### src/rtl/pong_ball_ctrl.sv
// pong_ball_ctrl
// Frame-rate ball/score sequencer for the pong game. Once per frame tick
// (the rising edge of screenEnd) it advances the ball, resolves wall
// bounces and paddle deflections, detects goals, keeps the score, and runs
// the IDLE -> SERVE -> PLAY -> GAMEOVER sequence.
//
// Ports
//   clock      in   1   system clock
//   reset      in   1   asynchronous active-high reset
//   screenEnd  in   1   end-of-frame level from the VGA timing block
//   start      in   1   begin-game pulse, honoured in IDLE/GAMEOVER only
//   p1_yRef    in   9   paddle 1 centre y
//   p2_yRef    in   9   paddle 2 centre y
//   ball_x     out 10   ball x
//   ball_y     out  9   ball y
//   score_p1   out  4   player 1 score
//   score_p2   out  4   player 2 score
//   winner     out  3   0 none, 1 player 1, 2 player 2
//   state      out  3   0 IDLE, 1 SERVE, 2 PLAY, 3 GAMEOVER
module pong_ball_ctrl #(
    parameter int X_INIT       = 320,
    parameter int Y_INIT       = 240,
    parameter int X_LIM        = 628,
    parameter int Y_LIM        = 463,
    parameter int P1_X         = 80,
    parameter int P2_X         = 560,
    parameter int PAD_HALF_W   = 25,
    parameter int PAD_HALF_H   = 33,
    parameter int SPEED        = 1,
    parameter int SERVE_FRAMES = 60,
    parameter int WIN_SCORE    = 7
) (
    input  logic       clock,
    input  logic       reset,
    input  logic       screenEnd,
    input  logic       start,
    input  logic [8:0] p1_yRef,
    input  logic [8:0] p2_yRef,
    output logic [9:0] ball_x,
    output logic [8:0] ball_y,
    output logic [3:0] score_p1,
    output logic [3:0] score_p2,
    output logic [2:0] winner,
    output logic [2:0] state
);

    typedef enum logic [2:0] {
        ST_IDLE     = 3'd0,
        ST_SERVE    = 3'd1,
        ST_PLAY     = 3'd2,
        ST_GAMEOVER = 3'd3
    } state_t;

    localparam logic signed [11:0] C_SPEED = 12'(SPEED);
    localparam logic signed [11:0] C_XLIM  = 12'(X_LIM);
    localparam logic signed [11:0] C_YLIM  = 12'(Y_LIM);
    localparam logic signed [11:0] C_P2L   = 12'(P2_X - PAD_HALF_W);
    localparam logic signed [11:0] C_P1R   = 12'(P1_X + PAD_HALF_W);
    localparam logic signed [11:0] C_HH    = 12'(PAD_HALF_H);
    localparam logic        [9:0]  C_XI    = 10'(X_INIT);
    localparam logic        [8:0]  C_YI    = 9'(Y_INIT);
    localparam logic        [7:0]  C_SF    = 8'(SERVE_FRAMES);
    localparam logic        [3:0]  C_WIN   = 4'(WIN_SCORE);

    state_t      r_state, w_state;
    logic [9:0]  r_x, w_x;
    logic [8:0]  r_y, w_y;
    logic        r_dx, w_dx;        // 1 = moving +x
    logic        r_dy, w_dy;        // 1 = moving +y
    logic [3:0]  r_s1, w_s1;
    logic [3:0]  r_s2, w_s2;
    logic [2:0]  r_win, w_win;
    logic [7:0]  r_cnt, w_cnt;
    logic        r_se_q;
    logic        r_armed;           // low only on the first cycle after reset
    logic        w_tick;

    logic signed [11:0] w_xn, w_yn, w_d1, w_d2;
    logic               w_hit1, w_hit2;
    logic [3:0]         w_s1_inc, w_s2_inc;
    logic [7:0]         w_cnt_inc;

    // Frame tick and next-position arithmetic
    always_comb begin
        // r_armed suppresses a tick when screenEnd is already high as reset releases
        w_tick    = screenEnd & ~r_se_q & r_armed;
        w_xn      = $signed({2'b00, r_x}) + (r_dx ? C_SPEED : -C_SPEED);
        w_yn      = $signed({3'b000, r_y}) + (r_dy ? C_SPEED : -C_SPEED);
        w_d1      = w_yn - $signed({3'b000, p1_yRef});
        w_d2      = w_yn - $signed({3'b000, p2_yRef});
        // A paddle only catches the ball as it crosses the paddle face
        w_hit2    = r_dx && ($signed({2'b00, r_x}) < C_P2L) && (w_xn >= C_P2L)
                    && (w_d2 <= C_HH) && (w_d2 >= -C_HH);
        w_hit1    = !r_dx && ($signed({2'b00, r_x}) > C_P1R) && (w_xn <= C_P1R)
                    && (w_d1 <= C_HH) && (w_d1 >= -C_HH);
        w_s1_inc  = r_s1 + 4'd1;
        w_s2_inc  = r_s2 + 4'd1;
        w_cnt_inc = r_cnt + 8'd1;
    end

    // Next-state and datapath update
    always_comb begin
        w_state = r_state;
        w_x     = r_x;
        w_y     = r_y;
        w_dx    = r_dx;
        w_dy    = r_dy;
        w_s1    = r_s1;
        w_s2    = r_s2;
        w_win   = r_win;
        w_cnt   = r_cnt;
        case (r_state)
            ST_IDLE: begin
                w_x = C_XI;
                w_y = C_YI;
                if (start) begin
                    w_state = ST_SERVE;
                    w_cnt   = 8'd0;
                end else begin
                    w_state = ST_IDLE;
                end
            end
            ST_SERVE: begin
                w_x = C_XI;
                w_y = C_YI;
                // A zero-length serve moves to PLAY without waiting for a tick
                if (r_cnt >= C_SF) begin
                    w_state = ST_PLAY;
                end else if (w_tick) begin
                    w_cnt = w_cnt_inc;
                    if (w_cnt_inc >= C_SF) begin
                        w_state = ST_PLAY;
                    end else begin
                        w_state = ST_SERVE;
                    end
                end else begin
                    w_state = ST_SERVE;
                end
            end
            ST_PLAY: begin
                if (w_tick) begin
                    if (w_yn <= 12'sd0) begin
                        w_y  = 9'd0;
                        w_dy = 1'b1;
                    end else if (w_yn >= C_YLIM) begin
                        w_y  = C_YLIM[8:0];
                        w_dy = 1'b0;
                    end else begin
                        w_y  = w_yn[8:0];
                    end
                    if (w_hit2) begin
                        w_x  = C_P2L[9:0];
                        w_dx = 1'b0;
                    end else if (w_hit1) begin
                        w_x  = C_P1R[9:0];
                        w_dx = 1'b1;
                    end else if ((w_xn >= C_XLIM) || (w_xn <= 12'sd0)) begin
                        // Goal: wall result is discarded, ball re-served toward the conceding side
                        w_x   = C_XI;
                        w_y   = C_YI;
                        w_dy  = 1'b0;
                        w_cnt = 8'd0;
                        if (w_xn >= C_XLIM) begin
                            w_s1 = w_s1_inc;
                            w_dx = 1'b1;
                            if (w_s1_inc == C_WIN) begin
                                w_state = ST_GAMEOVER;
                                w_win   = 3'd1;
                            end else begin
                                w_state = ST_SERVE;
                            end
                        end else begin
                            w_s2 = w_s2_inc;
                            w_dx = 1'b0;
                            if (w_s2_inc == C_WIN) begin
                                w_state = ST_GAMEOVER;
                                w_win   = 3'd2;
                            end else begin
                                w_state = ST_SERVE;
                            end
                        end
                    end else begin
                        w_x = w_xn[9:0];
                    end
                end else begin
                    w_state = ST_PLAY;
                end
            end
            ST_GAMEOVER: begin
                w_x = C_XI;
                w_y = C_YI;
                if (start) begin
                    w_s1    = 4'd0;
                    w_s2    = 4'd0;
                    w_win   = 3'd0;
                    w_cnt   = 8'd0;
                    w_state = ST_SERVE;
                end else begin
                    w_state = ST_GAMEOVER;
                end
            end
            default: begin
                w_state = ST_IDLE;
                w_x     = C_XI;
                w_y     = C_YI;
            end
        endcase
    end

    // State and datapath registers
    always_ff @(posedge clock or posedge reset) begin
        if (reset) begin
            r_state <= ST_IDLE;
            r_x     <= C_XI;
            r_y     <= C_YI;
            r_dx    <= 1'b1;
            r_dy    <= 1'b0;
            r_s1    <= 4'd0;
            r_s2    <= 4'd0;
            r_win   <= 3'd0;
            r_cnt   <= 8'd0;
            r_se_q  <= 1'b0;
            r_armed <= 1'b0;
        end else begin
            r_state <= w_state;
            r_x     <= w_x;
            r_y     <= w_y;
            r_dx    <= w_dx;
            r_dy    <= w_dy;
            r_s1    <= w_s1;
            r_s2    <= w_s2;
            r_win   <= w_win;
            r_cnt   <= w_cnt;
            r_se_q  <= screenEnd;
            r_armed <= 1'b1;
        end
    end

    assign ball_x   = r_x;
    assign ball_y   = r_y;
    assign score_p1 = r_s1;
    assign score_p2 = r_s2;
    assign winner   = r_win;
    assign state    = r_state;

endmodule
### config.mk
export PLATFORM = asap7
export DESIGN_NAME = pong_ball_ctrl
export DESIGN_NICKNAME = d
export VERILOG_FILES = /design/src/rtl/pong_ball_ctrl.sv
export SDC_FILE = /design/constraint.sdc
export NUM_CORES = 1
export LEC_CHECK = 0
export ABC_AREA = 0
export BUFFER_PORTS_ARGS = -buffer_cell BUFx2_ASAP7_75t_R
export CORE_ASPECT_RATIO = 1.4
export CORE_MARGIN = 1
export CORE_UTILIZATION = 55
export CORNER = BC
export DETAILED_ROUTE_END_ITERATION = 6
export GPL_ROUTABILITY_DRIVEN = 0
export MAX_ROUTING_LAYER = M5
export PLACE_DENSITY = 0.88
export SLEW_MARGIN = 10
export SYNTH_ARGS = -nofsm -noshare
export SYNTH_HDL_FRONTEND = slang
export SYNTH_SLANG_ARGS = --single-unit
### constraint.sdc
# times in ps, capacitances in fF
create_clock -name clock -period 510 [get_ports clock]
set_input_delay 25.5 -clock clock [delete_from_list [all_inputs] [get_ports clock]]
set_output_delay 25.5 -clock clock [all_outputs]
set_load 2 [all_outputs]
### asap7_excerpts/config.mk
# Excerpt of asap7/config.mk
# A value set with ?= is a default, which the design's own settings replace.
export DONT_USE_CELLS          = *x1p*_ASAP7* *xp*_ASAP7*
export DONT_USE_CELLS          += SDF* ICG*
export MIN_ROUTING_LAYER       ?= M2
export MIN_CLK_ROUTING_LAYER   ?= M4
export MAX_ROUTING_LAYER       ?= M7
### asap7_excerpts/tech.lef
# Excerpt of asap7/lef/asap7_tech_1x_201209.lef
LAYER M2
  TYPE ROUTING ;
  DIRECTION HORIZONTAL ;
  WIDTH 0.018 ;
  PITCH 0.045 0.036 ;
END M2
LAYER M3
  TYPE ROUTING ;
  DIRECTION VERTICAL ;
  PITCH 0.036 ;
  WIDTH 0.018 ;
END M3
LAYER M4
  TYPE ROUTING ;
  DIRECTION HORIZONTAL ;
  PITCH 0.048 ;
  WIDTH 0.024 ;
END M4
LAYER M5
  TYPE ROUTING ;
  DIRECTION VERTICAL ;
  PITCH 0.048 ;
  WIDTH 0.024 ;
END M5
LAYER M6
  TYPE ROUTING ;
  DIRECTION HORIZONTAL ;
  PITCH 0.064 ;
  WIDTH 0.032 ;
END M6
LAYER M7
  TYPE ROUTING ;
  DIRECTION VERTICAL ;
  PITCH 0.064 ;
  WIDTH 0.032 ;
  TYPE ROUTING ;
  DIRECTION VERTICAL ;
END M7
# Excerpt of asap7/lef/asap7sc7p5t_28_R_1x_220121a.lef
SITE asap7sc7p5t
  CLASS CORE ;
  SIZE 0.054 BY 0.270 ;
END asap7sc7p5t
### asap7_excerpts/setRC.tcl
# Excerpt of asap7/setRC.tcl
# Resistance in kohm and capacitance in fF, per um of wire. Final timing uses extracted values instead.
set_layer_rc -layer M2 -resistance 4.62311E-02 -capacitance 1.84542E-01
set_layer_rc -layer M3 -resistance 3.63251E-02 -capacitance 1.53955E-01
set_layer_rc -layer M4 -resistance 2.03083E-02 -capacitance 1.89434E-01
set_layer_rc -layer M5 -resistance 1.93005E-02 -capacitance 1.71593E-01
set_layer_rc -layer M6 -resistance 1.18619E-02 -capacitance 1.76146E-01
set_layer_rc -layer M7 -resistance 1.25311E-02 -capacitance 1.47030E-01
set_wire_rc -signal -resistance 3.23151E-02 -capacitance 1.73323E-01
set_wire_rc -clock -resistance 5.13971E-02 -capacitance 1.44549E-01
### asap7_excerpts/cells.lib
/* An excerpt, not the whole library; the values are those that the flow read. Cells: for some kinds
   of gate, the type with the most total area after synthesis of the first run. It also covers part
   of the worst setup path after synthesis of the first run. Some of that path's arcs have their
   delay table, with only the index points near the path's slews and loads. Where several tables fit
   an arc's edges, the slowest sets its delay; tables that set no delay on this path are left out.
   Further tables are examples, with their first few index points only. All files have the units and
   conditions of the first. Other cells, attributes and tables are omitted. */
/* asap7/lib/NLDM/asap7sc7p5t_AO_RVT_FF_nldm_211120.lib.gz */
library (asap7sc7p5t_AO_RVT_FF_nldm_211120) {
  delay_model : table_lookup;
  capacitive_load_unit (1,ff);
  leakage_power_unit : "1pW";
  time_unit : "1ps";
  voltage_unit : "1V";
  input_threshold_pct_fall : 50;
  input_threshold_pct_rise : 50;
  nom_temperature : 0;
  nom_voltage : 0.77;
  output_threshold_pct_fall : 50;
  output_threshold_pct_rise : 50;
  slew_lower_threshold_pct_fall : 10;
  slew_lower_threshold_pct_rise : 10;
  slew_upper_threshold_pct_fall : 90;
  slew_upper_threshold_pct_rise : 90;
  operating_conditions (PVT_0P77V_0C) {
    process : 1;
    temperature : 0;
    voltage : 0.77;
  }
  lu_table_template (delay_template_7x7_x1) {
    variable_1 : input_net_transition;
    variable_2 : total_output_net_capacitance;
  }
  cell (AO21x1_ASAP7_75t_R) {
    area : 0.08748;
    leakage_power () {
      value : 82.0151;
    }
    pin (Y) {
      direction : output;
      function : "(A1 * A2) + (B)";
      max_capacitance : 46.08;
    }
    pin (A1) {
      direction : input;
      capacitance : 0.620008;
    }
    pin (A2) {
      direction : input;
      capacitance : 0.634173;
    }
    pin (B) {
      direction : input;
      capacitance : 0.634463;
    }
  }
  cell (AO22x1_ASAP7_75t_R) {
    area : 0.13122;
    pin (Y) {
      direction : output;
      function : "(A1 * A2) + (B1 * B2)";
      max_capacitance : 46.08;
      timing () {
        related_pin : "B2";
        timing_sense : positive_unate;
        timing_type : combinational;
        when : "(!A1 * A2 * B1)";
        cell_fall (delay_template_7x7_x1) {
          index_1 ("5, 10");
          index_2 ("0.72, 1.44");
          values ( \
            "17.1951, 19.5608", \
            "18.5216, 20.8743" \
          );
        }
      }
    }
    pin (A1) {
      direction : input;
      capacitance : 0.415121;
    }
    pin (A2) {
      direction : input;
      capacitance : 0.451093;
    }
    pin (B1) {
      direction : input;
      capacitance : 0.439486;
    }
    pin (B2) {
      direction : input;
      capacitance : 0.466129;
    }
  }
}
/* asap7/lib/NLDM/asap7sc7p5t_INVBUF_RVT_FF_nldm_220122.lib.gz */
library (asap7sc7p5t_INVBUF_RVT_FF_nldm_211120) {
  lu_table_template (delay_template_7x7_x1) {
    variable_1 : input_net_transition;
    variable_2 : total_output_net_capacitance;
  }
  cell (BUFx12f_ASAP7_75t_R) {
    area : 0.26244;
    pin (Y) {
      direction : output;
      function : "A";
      max_capacitance : 368.64;
      timing () {
        related_pin : "A";
        timing_sense : positive_unate;
        timing_type : combinational;
        cell_fall (delay_template_7x7_x1) {
          index_1 ("10, 20");
          index_2 ("5.76, 11.52, 23.04, 46.08");
          values ( \
            "13.8548, 15.603, 18.5397, 23.7199", \
            "16.8647, 18.6264, 21.5805, 26.7748" \
          );
        }
      }
    }
    pin (A) {
      direction : input;
      capacitance : 2.60175;
    }
  }
  cell (INVx1_ASAP7_75t_R) {
    area : 0.04374;
    pin (Y) {
      direction : output;
      function : "!A";
      max_capacitance : 46.08;
      timing () {
        related_pin : "A";
        timing_sense : negative_unate;
        timing_type : combinational;
        cell_rise (delay_template_7x7_x1) {
          index_1 ("10, 20, 40, 80");
          index_2 ("1.44, 2.88, 5.76, 11.52, 23.04");
          values ( \
            "8.77241, 12.5882, 20.1878, 35.2695, 65.3812", \
            "11.5546, 16.0743, 23.6779, 38.7117, 68.7532", \
            "15.3862, 21.4407, 30.6086, 45.8807, 76.0423", \
            "20.7902, 28.861, 41.2033, 59.6935, 89.9615" \
          );
        }
      }
    }
    pin (A) {
      direction : input;
      capacitance : 0.683716;
    }
  }
}
/* asap7/lib/NLDM/asap7sc7p5t_SIMPLE_RVT_FF_nldm_211120.lib.gz */
library (asap7sc7p5t_SIMPLE_RVT_FF_nldm_250407) {
  lu_table_template (delay_template_7x7) {
    variable_1 : input_net_transition;
    variable_2 : total_output_net_capacitance;
  }
  cell (FAx1_ASAP7_75t_R) {
    area : 0.20412;
    pin (CON) {
      direction : output;
      function : "(!A * !B) + (!A * !CI) + (!B * !CI)";
      max_capacitance : 46.08;
    }
    pin (SN) {
      direction : output;
      function : "(A * B * !CI) + (A * !B * CI) + (!A * B * CI) + (!A * !B * !CI)";
      max_capacitance : 46.08;
      timing () {
        related_pin : "A";
        timing_sense : non_unate;
        timing_type : combinational;
        cell_fall (delay_template_7x7) {
          index_1 ("20, 40, 80, 160");
          index_2 ("2.88, 5.76, 11.52");
          values ( \
            "57.7367, 93.4378, 164.741", \
            "62.355, 98.2969, 169.592", \
            "70.4789, 107.418, 179.176", \
            "83.4369, 123.359, 197.517" \
          );
        }
      }
    }
    pin (A) {
      direction : input;
      capacitance : 2.04328;
    }
    pin (B) {
      direction : input;
      capacitance : 2.24198;
    }
    pin (CI) {
      direction : input;
      capacitance : 1.65129;
    }
  }
  cell (OR5x1_ASAP7_75t_R) {
    area : 0.11664;
    pin (Y) {
      direction : output;
      function : "(A) + (B) + (C) + (D) + (E)";
      max_capacitance : 46.08;
      timing () {
        related_pin : "E";
        timing_sense : positive_unate;
        timing_type : combinational;
        cell_fall (delay_template_7x7) {
          index_1 ("5, 10, 20");
          index_2 ("0.72, 1.44");
          values ( \
            "31.5083, 34.6834", \
            "32.3439, 35.5111", \
            "33.7983, 36.968" \
          );
        }
      }
    }
    pin (A) {
      direction : input;
      capacitance : 0.56734;
    }
    pin (B) {
      direction : input;
      capacitance : 0.522478;
    }
    pin (C) {
      direction : input;
      capacitance : 0.520474;
    }
    pin (D) {
      direction : input;
      capacitance : 0.52088;
    }
    pin (E) {
      direction : input;
      capacitance : 0.561649;
    }
  }
  cell (XNOR2x2_ASAP7_75t_R) {
    area : 0.16038;
    cell_leakage_power : 154.365;
    leakage_power () {
      value : 154.365;
    }
    pin (Y) {
      direction : output;
      function : "(A * B) + (!A * !B)";
      max_capacitance : 92.16;
    }
    pin (A) {
      direction : input;
      capacitance : 1.08224;
    }
    pin (B) {
      direction : input;
      capacitance : 1.01434;
    }
  }
}
/* asap7/lib/NLDM/asap7sc7p5t_SEQ_RVT_FF_nldm_220123.lib */
library (asap7sc7p5t_SEQ_RVT_FF_nldm_220123) {
  lu_table_template (delay_template_7x7) {
    variable_1 : input_net_transition;
    variable_2 : total_output_net_capacitance;
  }
  power_lut_template (passive_power_template_7x1) {
    variable_1 : input_transition_time;
  }
  cell (DFFASRHQNx1_ASAP7_75t_R) {
    area : 0.37908;
    leakage_power () {
      value : 190.671;
    }
    pin (QN) {
      direction : output;
      function : "IQN";
      max_capacitance : 46.08;
      timing () {
        related_pin : "CLK";
        timing_sense : non_unate;
        timing_type : rising_edge;
        cell_fall (delay_template_7x7) {
          index_1 ("5, 10");
          index_2 ("0.72, 1.44");
          values ( \
            "36.5224, 40.4407", \
            "38.0546, 41.9779" \
          );
        }
      }
    }
    pin (CLK) {
      direction : input;
      capacitance : 0.503152;
      internal_power () {
        when : "(!D * !RESETN * !SETN * !QN)";
        rise_power (passive_power_template_7x1) {
          index_1 ("5, 10");
          values ( \
            "0.3345, 0.32966" \
          );
        }
      }
    }
    pin (D) {
      direction : input;
      capacitance : 0.623429;
    }
    pin (RESETN) {
      direction : input;
      capacitance : 0.802909;
    }
    pin (SETN) {
      direction : input;
      capacitance : 1.16446;
    }
    ff (IQN,IQNN) {
      clear : "!SETN";
      clocked_on : "CLK";
      next_state : "!D";
      preset : "!RESETN";
    }
  }
}
Cells and area after synthesis of the first run, for the excerpt's cell types
Cells by type
  DFFASRHQNx1: number 43, area 16.300 µm²
  XNOR2x2: number 35, area 5.613 µm²
  AO21x1: number 52, area 4.549 µm²
  INVx1: number 65, area 2.843 µm²
  FAx1: number 6, area 1.225 µm²
  OR5x1: number 8, area 0.933 µm²
  AO22x1: number 2, area 0.262 µm²
  BUFx12f: number 1, area 0.262 µm²
  other types (44): number 404, area 43.886 µm²
  total: number 616, area 75.874 µm²

Cell delays on the worst setup path before layout of the first run
No wires, ideal clock.
Start of the path
  path kind: register -> register
  clock arrival at the launching flip-flop: 0.0 ps
Arcs
  DFFASRHQNx1: timing arc CLK -> QN, edge in and out rise -> fall, slew at the input 0.0 ps, fanout 1, load capacitance 0.58 fF, cell delay 34.2 ps
  BUFx2: timing arc A -> Y, edge in and out fall -> fall, slew at the input 13.4 ps, fanout 7, load capacitance 5.56 fF, cell delay 21.8 ps
  INVx1: timing arc A -> Y, edge in and out fall -> rise, slew at the input 16.9 ps, fanout 8, load capacitance 9.88 fF, cell delay 33.3 ps
  FAx1: timing arc A -> SN, edge in and out rise -> fall, slew at the input 60.5 ps, fanout 4, load capacitance 4.19 fF, cell delay 83.2 ps
  INVx1: timing arc A -> Y, edge in and out fall -> rise, slew at the input 68.8 ps, fanout 3, load capacitance 4.99 fF, cell delay 35.2 ps
  FAx1: timing arc B -> CON, edge in and out rise -> fall, slew at the input 44.6 ps, fanout 1, load capacitance 0.58 fF, cell delay 20.4 ps
  BUFx2: timing arc A -> Y, edge in and out fall -> fall, slew at the input 24.5 ps, fanout 8, load capacitance 5.76 fF, cell delay 25.3 ps
  MAJx2: timing arc A -> Y, edge in and out fall -> fall, slew at the input 17.6 ps, fanout 1, load capacitance 1.25 fF, cell delay 22.2 ps
  MAJx2: timing arc B -> Y, edge in and out fall -> fall, slew at the input 8.4 ps, fanout 5, load capacitance 4.95 fF, cell delay 27.1 ps
  OR3x1: timing arc B -> Y, edge in and out fall -> fall, slew at the input 17.4 ps, fanout 1, load capacitance 0.49 fF, cell delay 21.1 ps
  AO32x1: timing arc B1 -> Y, edge in and out fall -> fall, slew at the input 7.5 ps, fanout 1, load capacitance 0.47 fF, cell delay 20.2 ps
  AO22x1: timing arc B2 -> Y, edge in and out fall -> fall, slew at the input 7.5 ps, fanout 1, load capacitance 0.56 fF, cell delay 17.4 ps
  OR5x1: timing arc E -> Y, edge in and out fall -> fall, slew at the input 7.5 ps, fanout 1, load capacitance 0.64 fF, cell delay 31.5 ps
  AO21x2: timing arc A2 -> Y, edge in and out fall -> fall, slew at the input 10.9 ps, fanout 3, load capacitance 2.25 fF, cell delay 19.7 ps
  AO32x2: timing arc B2 -> Y, edge in and out fall -> fall, slew at the input 10.1 ps, fanout 4, load capacitance 4.27 fF, cell delay 32.6 ps
  BUFx12f: timing arc A -> Y, edge in and out fall -> fall, slew at the input 17.5 ps, fanout 10, load capacitance 11.77 fF, cell delay 17.9 ps
  NAND2x2: timing arc A -> Y, edge in and out fall -> rise, slew at the input 9.7 ps, fanout 2, load capacitance 1.84 fF, cell delay 9.8 ps
  OA22x2: timing arc A1 -> Y, edge in and out rise -> rise, slew at the input 12.5 ps, fanout 1, load capacitance 0.62 fF, cell delay 17.4 ps
End of the path
  arrival time: 490.4 ps
  required time: 495.4 ps
  setup slack: 4.9 ps

==> impl_results.md, run 1 <==
- CTS resizes: 0
- Netlist Area Pre-Place: approximately 76 µm²
- Sequential share of power: a little over two fifths
- Clk network pwr share: 20.0%
- Power, Total: 0.0003366 W
- Synth unique cells: 52
- IO Port Bufs: 52
- Number of synthesis warnings: 1
- Synth top area cells: DFFASRHQNx1 21%, XNOR2x2 7.4%, AO21x1 6.0%, AOI21x1 4.5%, INVx1 3.7%
- Clock tree root driver cell: BUFx4
- Clock tree buffer depth: 2
- Die Area: roughly 190 µm²
- Critical Path AT: 521 ps
- Vias in the first global route: ~5700
- Nets: 721
- Worst Skew: approximately 2.3 ps
- Area leader, netlist: DFFASRHQNx1
- Part of the power in combinational logic: around 36%
- Seq cells post-synth: 43
- CTS sink cnt: 43
- I/O pin total: between 50 and 60
- Slowest-stage cell, CP: DFFASRHQNx1
- H-Tree Depth: 2
- CP Launch Point: ball_y[1]
- Post-route ant nets: 0
- Type of the worst setup path: reg -> reg
- Pleak: ~52 nW
- DRT Wirelength: 1623 µm
- N_diodes: 0
- Fin crit period: 491.6 ps
- Reg-to-reg critical path startpoint: ball_y[1]
- Area growth, synth to finish: 8.955%
- Syn Inst Count: between 600 and 700
- Via-to-Cell Ratio: ~7.6
- Synth Area per Inst: around 0.12 µm²
- Largest net degree at the start of global routing: 26
- Switching share of total power: a little under two fifths
- Register-to-register setup slack: 18 ps
- DRT iter0 DRCs: slightly below 200
- WL/cell: around 2 µm
- Setup violators final: 0
- Post-DP HPWL: roughly 1300 µm
- Pint: between 0.0002 and 0.00025 W
- FMAX: just over 2000 MHz
- Reg2reg path depth: 14
- Startpoint types: register
- Share of cells above drive strength 1: a little under a third
- Hold/Removal Path Class: in -> async
- Global-route wire length before repair: ~2600 µm
- Top cell type's share of synthesized area: 21.48%
- Critical-path cell list: INVx1 > FAx1 > AND4x2 > AND5x1 > OAI21x1 > AO21x1 > OA211x2 > AO211x2 > OR4x1 > OR5x1 > AO21x2 > AO32x2 > OA211x2 > OAI21x1
- R2r endpoint: score_p1[1]
- GRT Total Usage: between 10 and 15%
- Max-cap violations: 0
- Num rows: 51
- Starting Density: about 56%
- DRT Pass-1 Iters: 4
- Slowest Stage Delay on Critical Path: 56 ps
- Commonest non-fill, non-tap cells in the layout: 65 x INVx1, 55 x BUFx2, 52 x AO21x1
- DRC viols: 0
- Final slew viol count: 0
- Core box area: roughly 140 µm²
- Clock buffer count from CTS: 5
- Hold Violations, Final: 0
- CP Max Fanout: 13
- DIE WIDTH: ~12 µm
- Die H: roughly 16 µm
- Synth async-reset ratio: between 90% and 100%
- GR Overflow Total: 0
- Commonest non-fill, non-tap cell in the layout: INVx1
- Primary FF master, synth: DFFASRHQNx1
- Via count: 6054
- Worst IR Drop VDD: about 3.7 mV
- Worst-path clk slew: between 15 and 20 ps
- Clock Latency Late Sink: between 40 and 50 ps
- PwrDens: about 4000 nW/µm²
- Sequential element share of the synthesized area: between 20% and 30%
- Type of element capturing the critical path: register
- Outcome: complete, no violations
- Rel. slew slack: a little under two thirds
- TritonCTS clock tree: done
- Fill cells: 700
- Unrepaired setup endpoints after global routing: false
- Worst-Margin Slew: around 120 ps
- NetSw: between 0.0001 and 0.00015 W
- Setup TNS: 0 ps
- CP Data Required Time: about 540 ps
- Post-route clock period utilization: 96.39%
-- synthesized netlist by cell type (all sizes together) (6+ instances only) --
library cell  instances
OA21                 22
OAI21                22
AO32                  8
AND4                 21
NAND3                 6
NAND2                32
INV                  65
AND5                  7
BUF                  38
OR2                  16
XNOR2                35
AND2                 22
OR4                  21
DFFASRHQN            43
MAJ                  12
AND3                 32
OA211                12
AO221                11
XOR2                  7
OR5                   8
AO21                 54
FA                    6
OR3                  26
AOI21                29
AOI211                6
NOR2                 26
-- worst max path at each step --
stage                              to  slack (ps)  cells after the start
after floorplan             winner[0]           5                     17
after global placement           r_dx          33                     17
after detailed placement         r_dx          26                     17
after CTS                        r_dx          22                     17
after global routing      score_p1[1]           8                     14
final                     score_p1[1]          18                     14
-- metrics by stage --
step | worst slack [ps] | hold WS [ps] | std cells | util [%] | area [µm²]
finish | 18.43 | 8.803 | 795 | 60.75 | 82.67
floorplan | 4.944 | 15.53 | 660 | - | 77.80
global route | 8.238 | 7.475 | 795 | 60.75 | 82.67
detailed placement | 26.21 | 29.89 | 786 | 60.16 | 81.87
CTS | 22.27 | 8.230 | 795 | 60.75 | 82.67
global placement | 33.07 | 29.74 | 786 | 60.16 | 81.87
-- power groups by stage --
| stage | registers, W | clock network, W | logic (W) |
|---|---|---|---|
| final | 0.000148 | 0.0000672 | 0.000121 |
| after detailed placement | 0.000150 | 0 | 0.000121 |
| after floorplan | 0.000141 | 0 | 0.000106 |
| after global placement | 0.000150 | 0 | 0.000118 |
| after global routing | 0.000149 | 0.0000704 | 0.000127 |
| after CTS | 0.000148 | 0.0000669 | 0.000121 |
-- layout make-up --
cell class,instances,area [µm²],share of cell area [%]
repair buffers,64,4.811,5.820
tie cells,46,2.012,2.434
clock inverters,1,0.07290,0.08818
flip-flops and latches,43,16.30,19.72
inverters,65,2.843,3.439
multi-input cells,468,53.07,64.20
clock buffers,6,0.5832,0.7055
well taps,102,2.974,3.598
-- kinds of logic after synthesis --
| family | synth area share, % |
|---|---|
| XOR/XNOR | 8.878 |
| flip-flops | 21.48 |
| other | 0.1153 |
| AND/OR/NAND/NOR | 28.38 |
| buffers and inverters | 8.455 |
| AO/OA/AOI/OAI | 29.00 |
| adder cells (fa/ha/maj) | 3.689 |
-- state kept, by name (all words and copies together), names as in the netlist --
name,cells
r_cnt,8
state,2
ball_x,10
r_se_q,1
score_p2,4
score_p1,4
ball_y,9
r_armed,1
winner,2
r_dx,1
r_dy,1
-- timing repair --
item | 4_1_cts | 5_1_grt
setup buffers | 0 | 0
endpoints found under the hold margin | 1 | 0
hold buffers | 2 | 0
setup endpoints to repair | 0 | 0
-- per-layer routing --
metal	wire, µm	part of all wire (%)	up-vias	global-route usage [%]
M4	144	8.9	42	1.344
M2	484	30	3300	21.00
M6	0	0	0	-
M5	41	2.5	0	2.213
M7	0	0	-	-
M1	-	-	2316	-
M3	951	59	396	25.37
-- worst max-delay path: cells and delay by family, from the launching register on --
kind	cells	cell delay (ps)
simple gates	4	126
flops	1	56
buf+inv	1	21
fa+ha+maj	1	43
compound gates	8	226
Power figures use the tool's default switching activity.
==> run 2: changes to the inputs <==
Settings changed: BUFFER_PORTS_ARGS -buffer_cell BUFx2_ASAP7_75t_R to -buffer_cell BUFx4_ASAP7_75t_R, RECOVER_POWER from default to 100.
==> impl_results.md, run 2 (same netlist as run 1, synthesis figures left out) <==
- Outcome: complete, no violations (unchanged)
- Hold/Removal Path Class: in -> reg (was in -> async)
- Post-DP HPWL: 1330 µm (was 1315 µm)
- Fill cells: 752 (was 700)
- Starting Density: 55.76% (unchanged)
- Die H: 15.90 µm (unchanged)
- Setup TNS: 0 ps (unchanged)
- Post-route clock period utilization: 95.90% (was 96.39%)
- Final Core Density: 61.95% (was 60.75%)
- Clock Latency Late Sink: 42 ps (was 43 ps)
- Startpoint types: register (unchanged)
- DIE WIDTH: 11.93 µm (unchanged)
- CP delay by family, top: compound AO/OA/AOI/OAI gates (unchanged)
- Area of the multi-input gates: 52.94 µm² (was 53.07 µm²)
- Hold Violations, Final: 0 (unchanged)
- WL/cell: 2.057 µm (was 2.042 µm)
- Fin crit period: 489.1 ps (was 491.6 ps)
- Clock tree root driver cell: BUFx4 (unchanged)
- CP Max Fanout: 13 (unchanged)
- Commonest non-fill, non-tap cells in the layout: 65 x INVx1, 57 x BUFx4, 52 x AO21x1 (was 65 x INVx1, 55 x BUFx2, 52 x AO21x1)
- FMAX: 2045 MHz (was 2034 MHz)
- Worst slack, placed: 26.09 ps (was 26.21 ps)
- Min setup slack post-route: 20.91 ps (was 18.43 ps)
- Critical-path cell list: INVx1 > FAx1 > AND4x1 > AND5x1 > OAI21x1 > AO21x1 > OA211x2 > AO211x2 > OR4x1 > OR5x1 > AO21x2 > AO32x2 > OA211x2 > OAI21x1 (was INVx1 > FAx1 > AND4x2 > AND5x1 > OAI21x1 > AO21x1 > OA211x2 > AO211x2 > OR4x1 > OR5x1 > AO21x2 > AO32x2 > OA211x2 > OAI21x1)
- Worst Skew: 2.373 ps (was 2.284 ps)
- Worst-Margin Slew: 118.0 ps (was 116.8 ps)
- Num rows: 51 (unchanged)
- DRT Pass-1 Iters: 4 (unchanged)
- Slowest Stage Delay on Critical Path: 56 ps (about the same)
- TritonCTS clock tree: done (unchanged)
- Min-Delay Path Depth: 3
- PwrDens: 4278 nW/µm² (was 4071 nW/µm²)
- Non-Filler Instances: 796 (was 795)
- Flip-flop count of the largest register after layout: 10 (unchanged)
- DRC viols: 0 (unchanged)
- Register-to-register setup slack: 21 ps (was 18 ps)
- N_diodes: 0 (unchanged)
- Type of the worst setup path: reg -> reg (unchanged)
- GRT Total Usage: 13.91% (was 13.66%)
- Worst IR Drop VDD: 3.451 mV (was 3.672 mV)
- Clock tree buffer depth: 2 (unchanged)
- Unrepaired setup endpoints after global routing: false (unchanged)
- Vias in the first global route: 5764 (was 5740)
- CP Data Required Time: 539 ps (about the same)
- Rel. slew slack: 63.12% (was 63.49%)
- Post-CTS Setup Inserts: 0 (unchanged)
- GR Overflow Total: 0 (unchanged)
- CTS sink cnt: 43 (unchanged)
- Largest net degree at the start of global routing: 26 (unchanged)
- Worst Hold End: r_se_q
- Storage cell area: 16.30 µm² (unchanged)
- Clock buffer count from CTS: 5 (unchanged)
- Die Area: 189.6 µm² (unchanged)
- Worst-path clk slew: 18 ps (about the same)
- Max-cap violations: 0 (unchanged)
- Final Hold Slack: 12.14 ps (was 8.803 ps)
- H-Tree Depth: 2 (unchanged)
- Core box area: 136.1 µm² (unchanged)
- Post-route ant nets: 0 (unchanged)
- Reg2reg path depth: 14 (unchanged)
- Global-route wire length before repair: 2685 µm (was 2626 µm)
- R2r endpoint: score_p1[1] (unchanged)
- Slowest-stage cell, CP: DFFASRHQNx1 (unchanged)
- # placed instances: 786 (unchanged)
- DRT Wirelength: 1637 µm (was 1623 µm)
- Critical Path AT: 518 ps (was 521 ps)
- Nets: 721 (unchanged)
- Setup violators final: 0 (unchanged)
- Reg-to-reg critical path startpoint: ball_y[1] (unchanged)
- I/O pin total: 55 (unchanged)
- DRT iter0 DRCs: 197 (unchanged)
- Area growth, synth to finish: 11.11% (was 8.955%)
- Via count: 6167 (was 6054)
- HP Start: screenEnd
- Final slew viol count: 0 (unchanged)
- Pleak: 53.98 nW (was 51.62 nW)
- IO Port Bufs: 52 (unchanged)
- Share of cells above drive strength 1: 31.70% (was 31.89%)
- CP Launch Point: ball_y[1] (unchanged)
- Commonest non-fill, non-tap cell in the layout: INVx1 (unchanged)
- Buf/Inv on CP: 1 (unchanged)
- Via-to-Cell Ratio: 7.747 (was 7.615)
- Type of element capturing the critical path: register (unchanged)
-- run 2: cell types whose count changed in the layout (fill, tap and decap cells not counted), sizes merged --
cell | previous run | this run
INV | 66 | 65
BUF | 70 | 72
-- run 2: worst max path at each step --
stage                        to  slack (ps)  cells past startpoint
CTS                        r_dx          22                     17
detailed placement         r_dx          26                     17
global route               r_dx           2                     17
global placement           r_dx          34                     17
floorplan             winner[0]           5                     17
finish              score_p1[1]          21                     14
-- run 2: metal layers --
| metal | up-vias | GRT usage, % | routed length [µm] |
|---|---|---|---|
| M1 | 2317 | - | - |
| M2 | 3369 | 21.90 | 508 |
| M3 | 424 | 25.16 | 926 |
| M4 | 57 | 1.301 | 144 |
| M5 | 0 | 2.717 | 57 |
| M6 | 0 | - | 0 |
| M7 | - | - | 0 |
-- run 2: area by class of cell --
type / count / share of cell area [%]
multi-input combinational: 468 / 62.80
tie: 46 / 2.387
sequential: 43 / 19.34
timing repair buffer: 64 / 7.471
tap: 102 / 3.528
clock buffer: 8 / 1.107
inverter: 65 / 3.373
-- run 2: timing repair --
action                                 4_1_cts  5_1_grt
hold buffers                                 2        0
gates resized for setup                      0        0
endpoints found under the hold margin        1        0
-- run 2: per-stage QoR --
| stage | total power [W] | instance area [µm²] |
|---|---|---|
| after floorplan | 0.0002466 | 77.80 |
| after detailed placement | 0.0002796 | 83.38 |
| after CTS | 0.0003612 | 84.46 |
| final | 0.0003606 | 84.30 |
| after global placement | 0.0002764 | 83.38 |
| after global routing | 0.0003712 | 84.30 |
-- run 2: worst register-to-register path, stage delays in order (launching register included) --
cell and delay [ps]:
DFFASRHQNx1 56, INVx1 21, FAx1 42, AND4x1 40, AND5x1 37, OAI21x1 18, AO21x1 36, OA211x2 37
AO211x2 17, OR4x1 27, OR5x1 26, AO21x2 21, AO32x2 46, OA211x2 41, OAI21x1 10
-- run 2: power by group --
| group | internal (W) | switching [W] | leakage [nW] |
|---|---|---|---|
| clock | 0.0000436 | 0.0000401 | 0.728 |
| sequential | 0.000121 | 0.0000266 | 4.81 |
| combinational | 0.0000701 | 0.0000593 | 48.4 |
==> run 3: changes to the inputs <==
Settings changed: MAX_ROUTING_LAYER M5 to default.
==> impl_results.md, run 3 (same netlist as run 1, synthesis figures left out) <==
- Outcome: complete, no violations (unchanged)
- Pint: 0.0002328 W (was 0.0002346 W)
- M4 wire len: 164 µm (was 144 µm)
- Num rows: 51 (unchanged)
- Clock tree buffer depth: 2 (unchanged)
- Sequential share of power: 41.2% (was 40.9%)
- Hold Violations, Final: 0 (unchanged)
- Via count: 6161 (was 6167)
- Largest net degree at the start of global routing: 26 (unchanged)
- Wl on M2: 473 µm (was 508 µm)
- Pleak: 53.90 nW (was 53.98 nW)
- GRT Total Usage: 10.53% (was 13.91%)
- Die Area: 189.6 µm² (unchanged)
- Clock tree root driver cell: BUFx4 (unchanged)
- Max-cap violations: 0 (unchanged)
- Placement Cell Area: 83.38 µm² (unchanged)
- Hold/Removal Path Class: in -> reg (unchanged)
- GR Overflow Total: 0 (unchanged)
- Post-route ant nets: 0 (unchanged)
- WL M3: 944 µm (was 926 µm)
- Vias in the first global route: 5773 (was 5764)
- Clock buffer count from CTS: 5 (unchanged)
- CTS resizes: 0 (unchanged)
- Worst Skew: 2.384 ps (was 2.373 ps)
- CP delay by family, top: compound AO/OA/AOI/OAI gates (unchanged)
- Clock Latency Late Sink: 42 ps (about the same)
- Core box area: 136.1 µm² (unchanged)
- Die H: 15.90 µm (unchanged)
- Rel. slew slack: 63.72% (was 63.12%)
- Commonest non-fill, non-tap cell in the layout: INVx1 (unchanged)
- N_diodes: 0 (unchanged)
- Nets: 721 (unchanged)
- NetSw: 0.0001256 W (was 0.0001259 W)
- TritonCTS clock tree: done (unchanged)
- Post-route clock period utilization: 97.05% (was 95.90%)
- Worst slack, placed: 23.53 ps (was 26.09 ps)
- Flip-flop count of the largest register after layout: 10 (unchanged)
- Switching share of total power: 35.04% (was 34.92%)
- Buf/Inv on CP: 1 (unchanged)
- Area of the multi-input gates: 52.93 µm² (was 52.94 µm²)
- I/O pin total: 55 (unchanged)
- Slowest Stage Delay on Critical Path: 57 ps (was 56 ps)
- Setup violators final: 0 (unchanged)
- IO Port Bufs: 52 (unchanged)
- Worst-Margin Slew: 116.1 ps (was 118.0 ps)
- Startpoint types: register (unchanged)
- Critical-path cell list: INVx1 > FAx1 > AND4x1 > AND5x1 > OAI21x1 > AO21x1 > OA211x2 > AO211x2 > OR4x1 > OR5x1 > AO21x1 > AO32x2 > OA211x2 > OAI21x1 (was INVx1 > FAx1 > AND4x1 > AND5x1 > OAI21x1 > AO21x1 > OA211x2 > AO211x2 > OR4x1 > OR5x1 > AO21x2 > AO32x2 > OA211x2 > OAI21x1)
- WL/cell: 2.020 µm (was 2.057 µm)
- Setup TNS: 0 ps (unchanged)
- Type of element capturing the critical path: register (unchanged)
- Final instance area: 84.24 µm² (was 84.30 µm²)
- CTS sink cnt: 43 (unchanged)
- Storage cell area: 16.30 µm² (unchanged)
- Via-to-Cell Ratio: 7.740 (was 7.747)
- Commonest non-fill, non-tap cells in the layout: 65 x INVx1, 57 x BUFx4, 53 x AO21x1 (was 65 x INVx1, 57 x BUFx4, 52 x AO21x1)
- Worst IR Drop VDD: 3.175 mV (was 3.451 mV)
- FMAX: 2020 MHz (was 2045 MHz)
- Share of cells above drive strength 1: 31.56% (was 31.70%)
- Part of the power in combinational logic: 36.1% (was 35.9%)
- DRT Pass-1 Iters: 4 (unchanged)
- Type of the worst setup path: reg -> reg (unchanged)
- Fill cells: 710 (was 752)
- Unrepaired setup endpoints after global routing: false (unchanged)
- Final slew viol count: 0 (unchanged)
- Area growth, synth to finish: 11.03% (was 11.11%)
- Global-route wire length before repair: 2645 µm (was 2685 µm)
- DRT Wirelength: 1608 µm (was 1637 µm)
- Post-DP HPWL: 1307 µm (was 1330 µm)
- DRC viols: 0 (unchanged)
- Clk network pwr share: 22.6% (was 23.2%)
- Critical Path AT: 523 ps (was 518 ps)
- Slowest-stage cell, CP: DFFASRHQNx1 (unchanged)
- H-Tree Depth: 2 (unchanged)
- DRT iter0 DRCs: 210 (was 197)
- CP Max Fanout: 13 (unchanged)
- Fin crit period: 495.0 ps (was 489.1 ps)
- DIE WIDTH: 11.93 µm (unchanged)
- Min setup slack post-route: 15.05 ps (was 20.91 ps)
- Worst-path clk slew: 17 ps (was 18 ps)
- Starting Density: 55.76% (unchanged)
- Post-CTS Setup Inserts: 0 (unchanged)
- CTS Hold Bufs: 2 (unchanged)
- PwrDens: 4254 nW/µm² (was 4278 nW/µm²)
- CP Data Required Time: 538 ps (was 539 ps)
-- run 3: cell count changes in the layout (fill, tap and decap cells not counted) --
cell | previous run | this run
BUFx2 | 5 | 6
BUFx8 | 2 | 0
AO21x1 | 52 | 53
BUFx12 | 0 | 1
AO21x2 | 2 | 1
-- run 3: stage by stage --
step	total power (W)	std cells	utilization [%]	hold WS, ps
floorplan	0.0002466	660	-	15.53
global placement	0.0002764	786	61.28	33.55
detailed placement	0.0002792	786	61.28	33.55
CTS	0.0003586	796	62.04	11.88
global route	0.0003698	796	61.91	10.04
finish	0.0003584	796	61.91	12.13
-- run 3: worst register-to-register path: stages (launching register included) --
cell	delay, ps
DFFASRHQNx1	57
INVx1	22
FAx1	43
AND4x1	41
AND5x1	36
OAI21x1	18
AO21x1	35
OA211x2	37
AO211x2	18
OR4x1	27
OR5x1	26
AO21x1	22
AO32x2	49
OA211x2	41
OAI21x1	9
-- run 3: metal layers --
| layer | part of all wire, % | global-route usage, % | vias up |
|---|---|---|---|
| M7 | 0 | 0 | - |
| M6 | 0 | 0 | 0 |
| M5 | 1.6 | 1.578 | 0 |
| M4 | 10 | 1.691 | 33 |
| M3 | 59 | 25.74 | 432 |
| M2 | 29 | 21.04 | 3379 |
| M1 | - | - | 2317 |
-- run 3: area by class of cell --
cell class | instances | share of cell area [%]
multi-input cells | 468 | 62.82
flip-flops and latches | 43 | 19.35
repair buffers | 64 | 7.477
well taps | 102 | 3.531
inverters | 65 | 3.375
tie cells | 46 | 2.388
clock buffers | 8 | 1.056
-- run 3: path summary, 6_finish.rpt --
path | slack [ps] | depth (start not counted) | startpoint | to
hold / removal | 12 | 3 | screenEnd | r_se_q
setup / recovery | 15 | 14 | ball_y[1] | score_p1[1]
min in group asynchronous | 14 | 2 | reset | r_se_q
max in group asynchronous | 385 | 3 | reset | ball_y[4]
setup reg to reg | 15 | 14 | ball_y[1] | score_p1[1]
hold reg to reg | 43 | 1 | score_p1[2] | score_p1[2]
-- run 3: power groups by stage --
| stage | clock, W | combinational (W) | sequential, W |
|---|---|---|---|
| after floorplan | 0 | 0.000106 | 0.000141 |
| after global placement | 0 | 0.000127 | 0.000150 |
| after detailed placement | 0 | 0.000129 | 0.000150 |
| after CTS | 0.0000815 | 0.000129 | 0.000148 |
| after global routing | 0.0000853 | 0.000135 | 0.000149 |
| final | 0.0000811 | 0.000129 | 0.000148 |
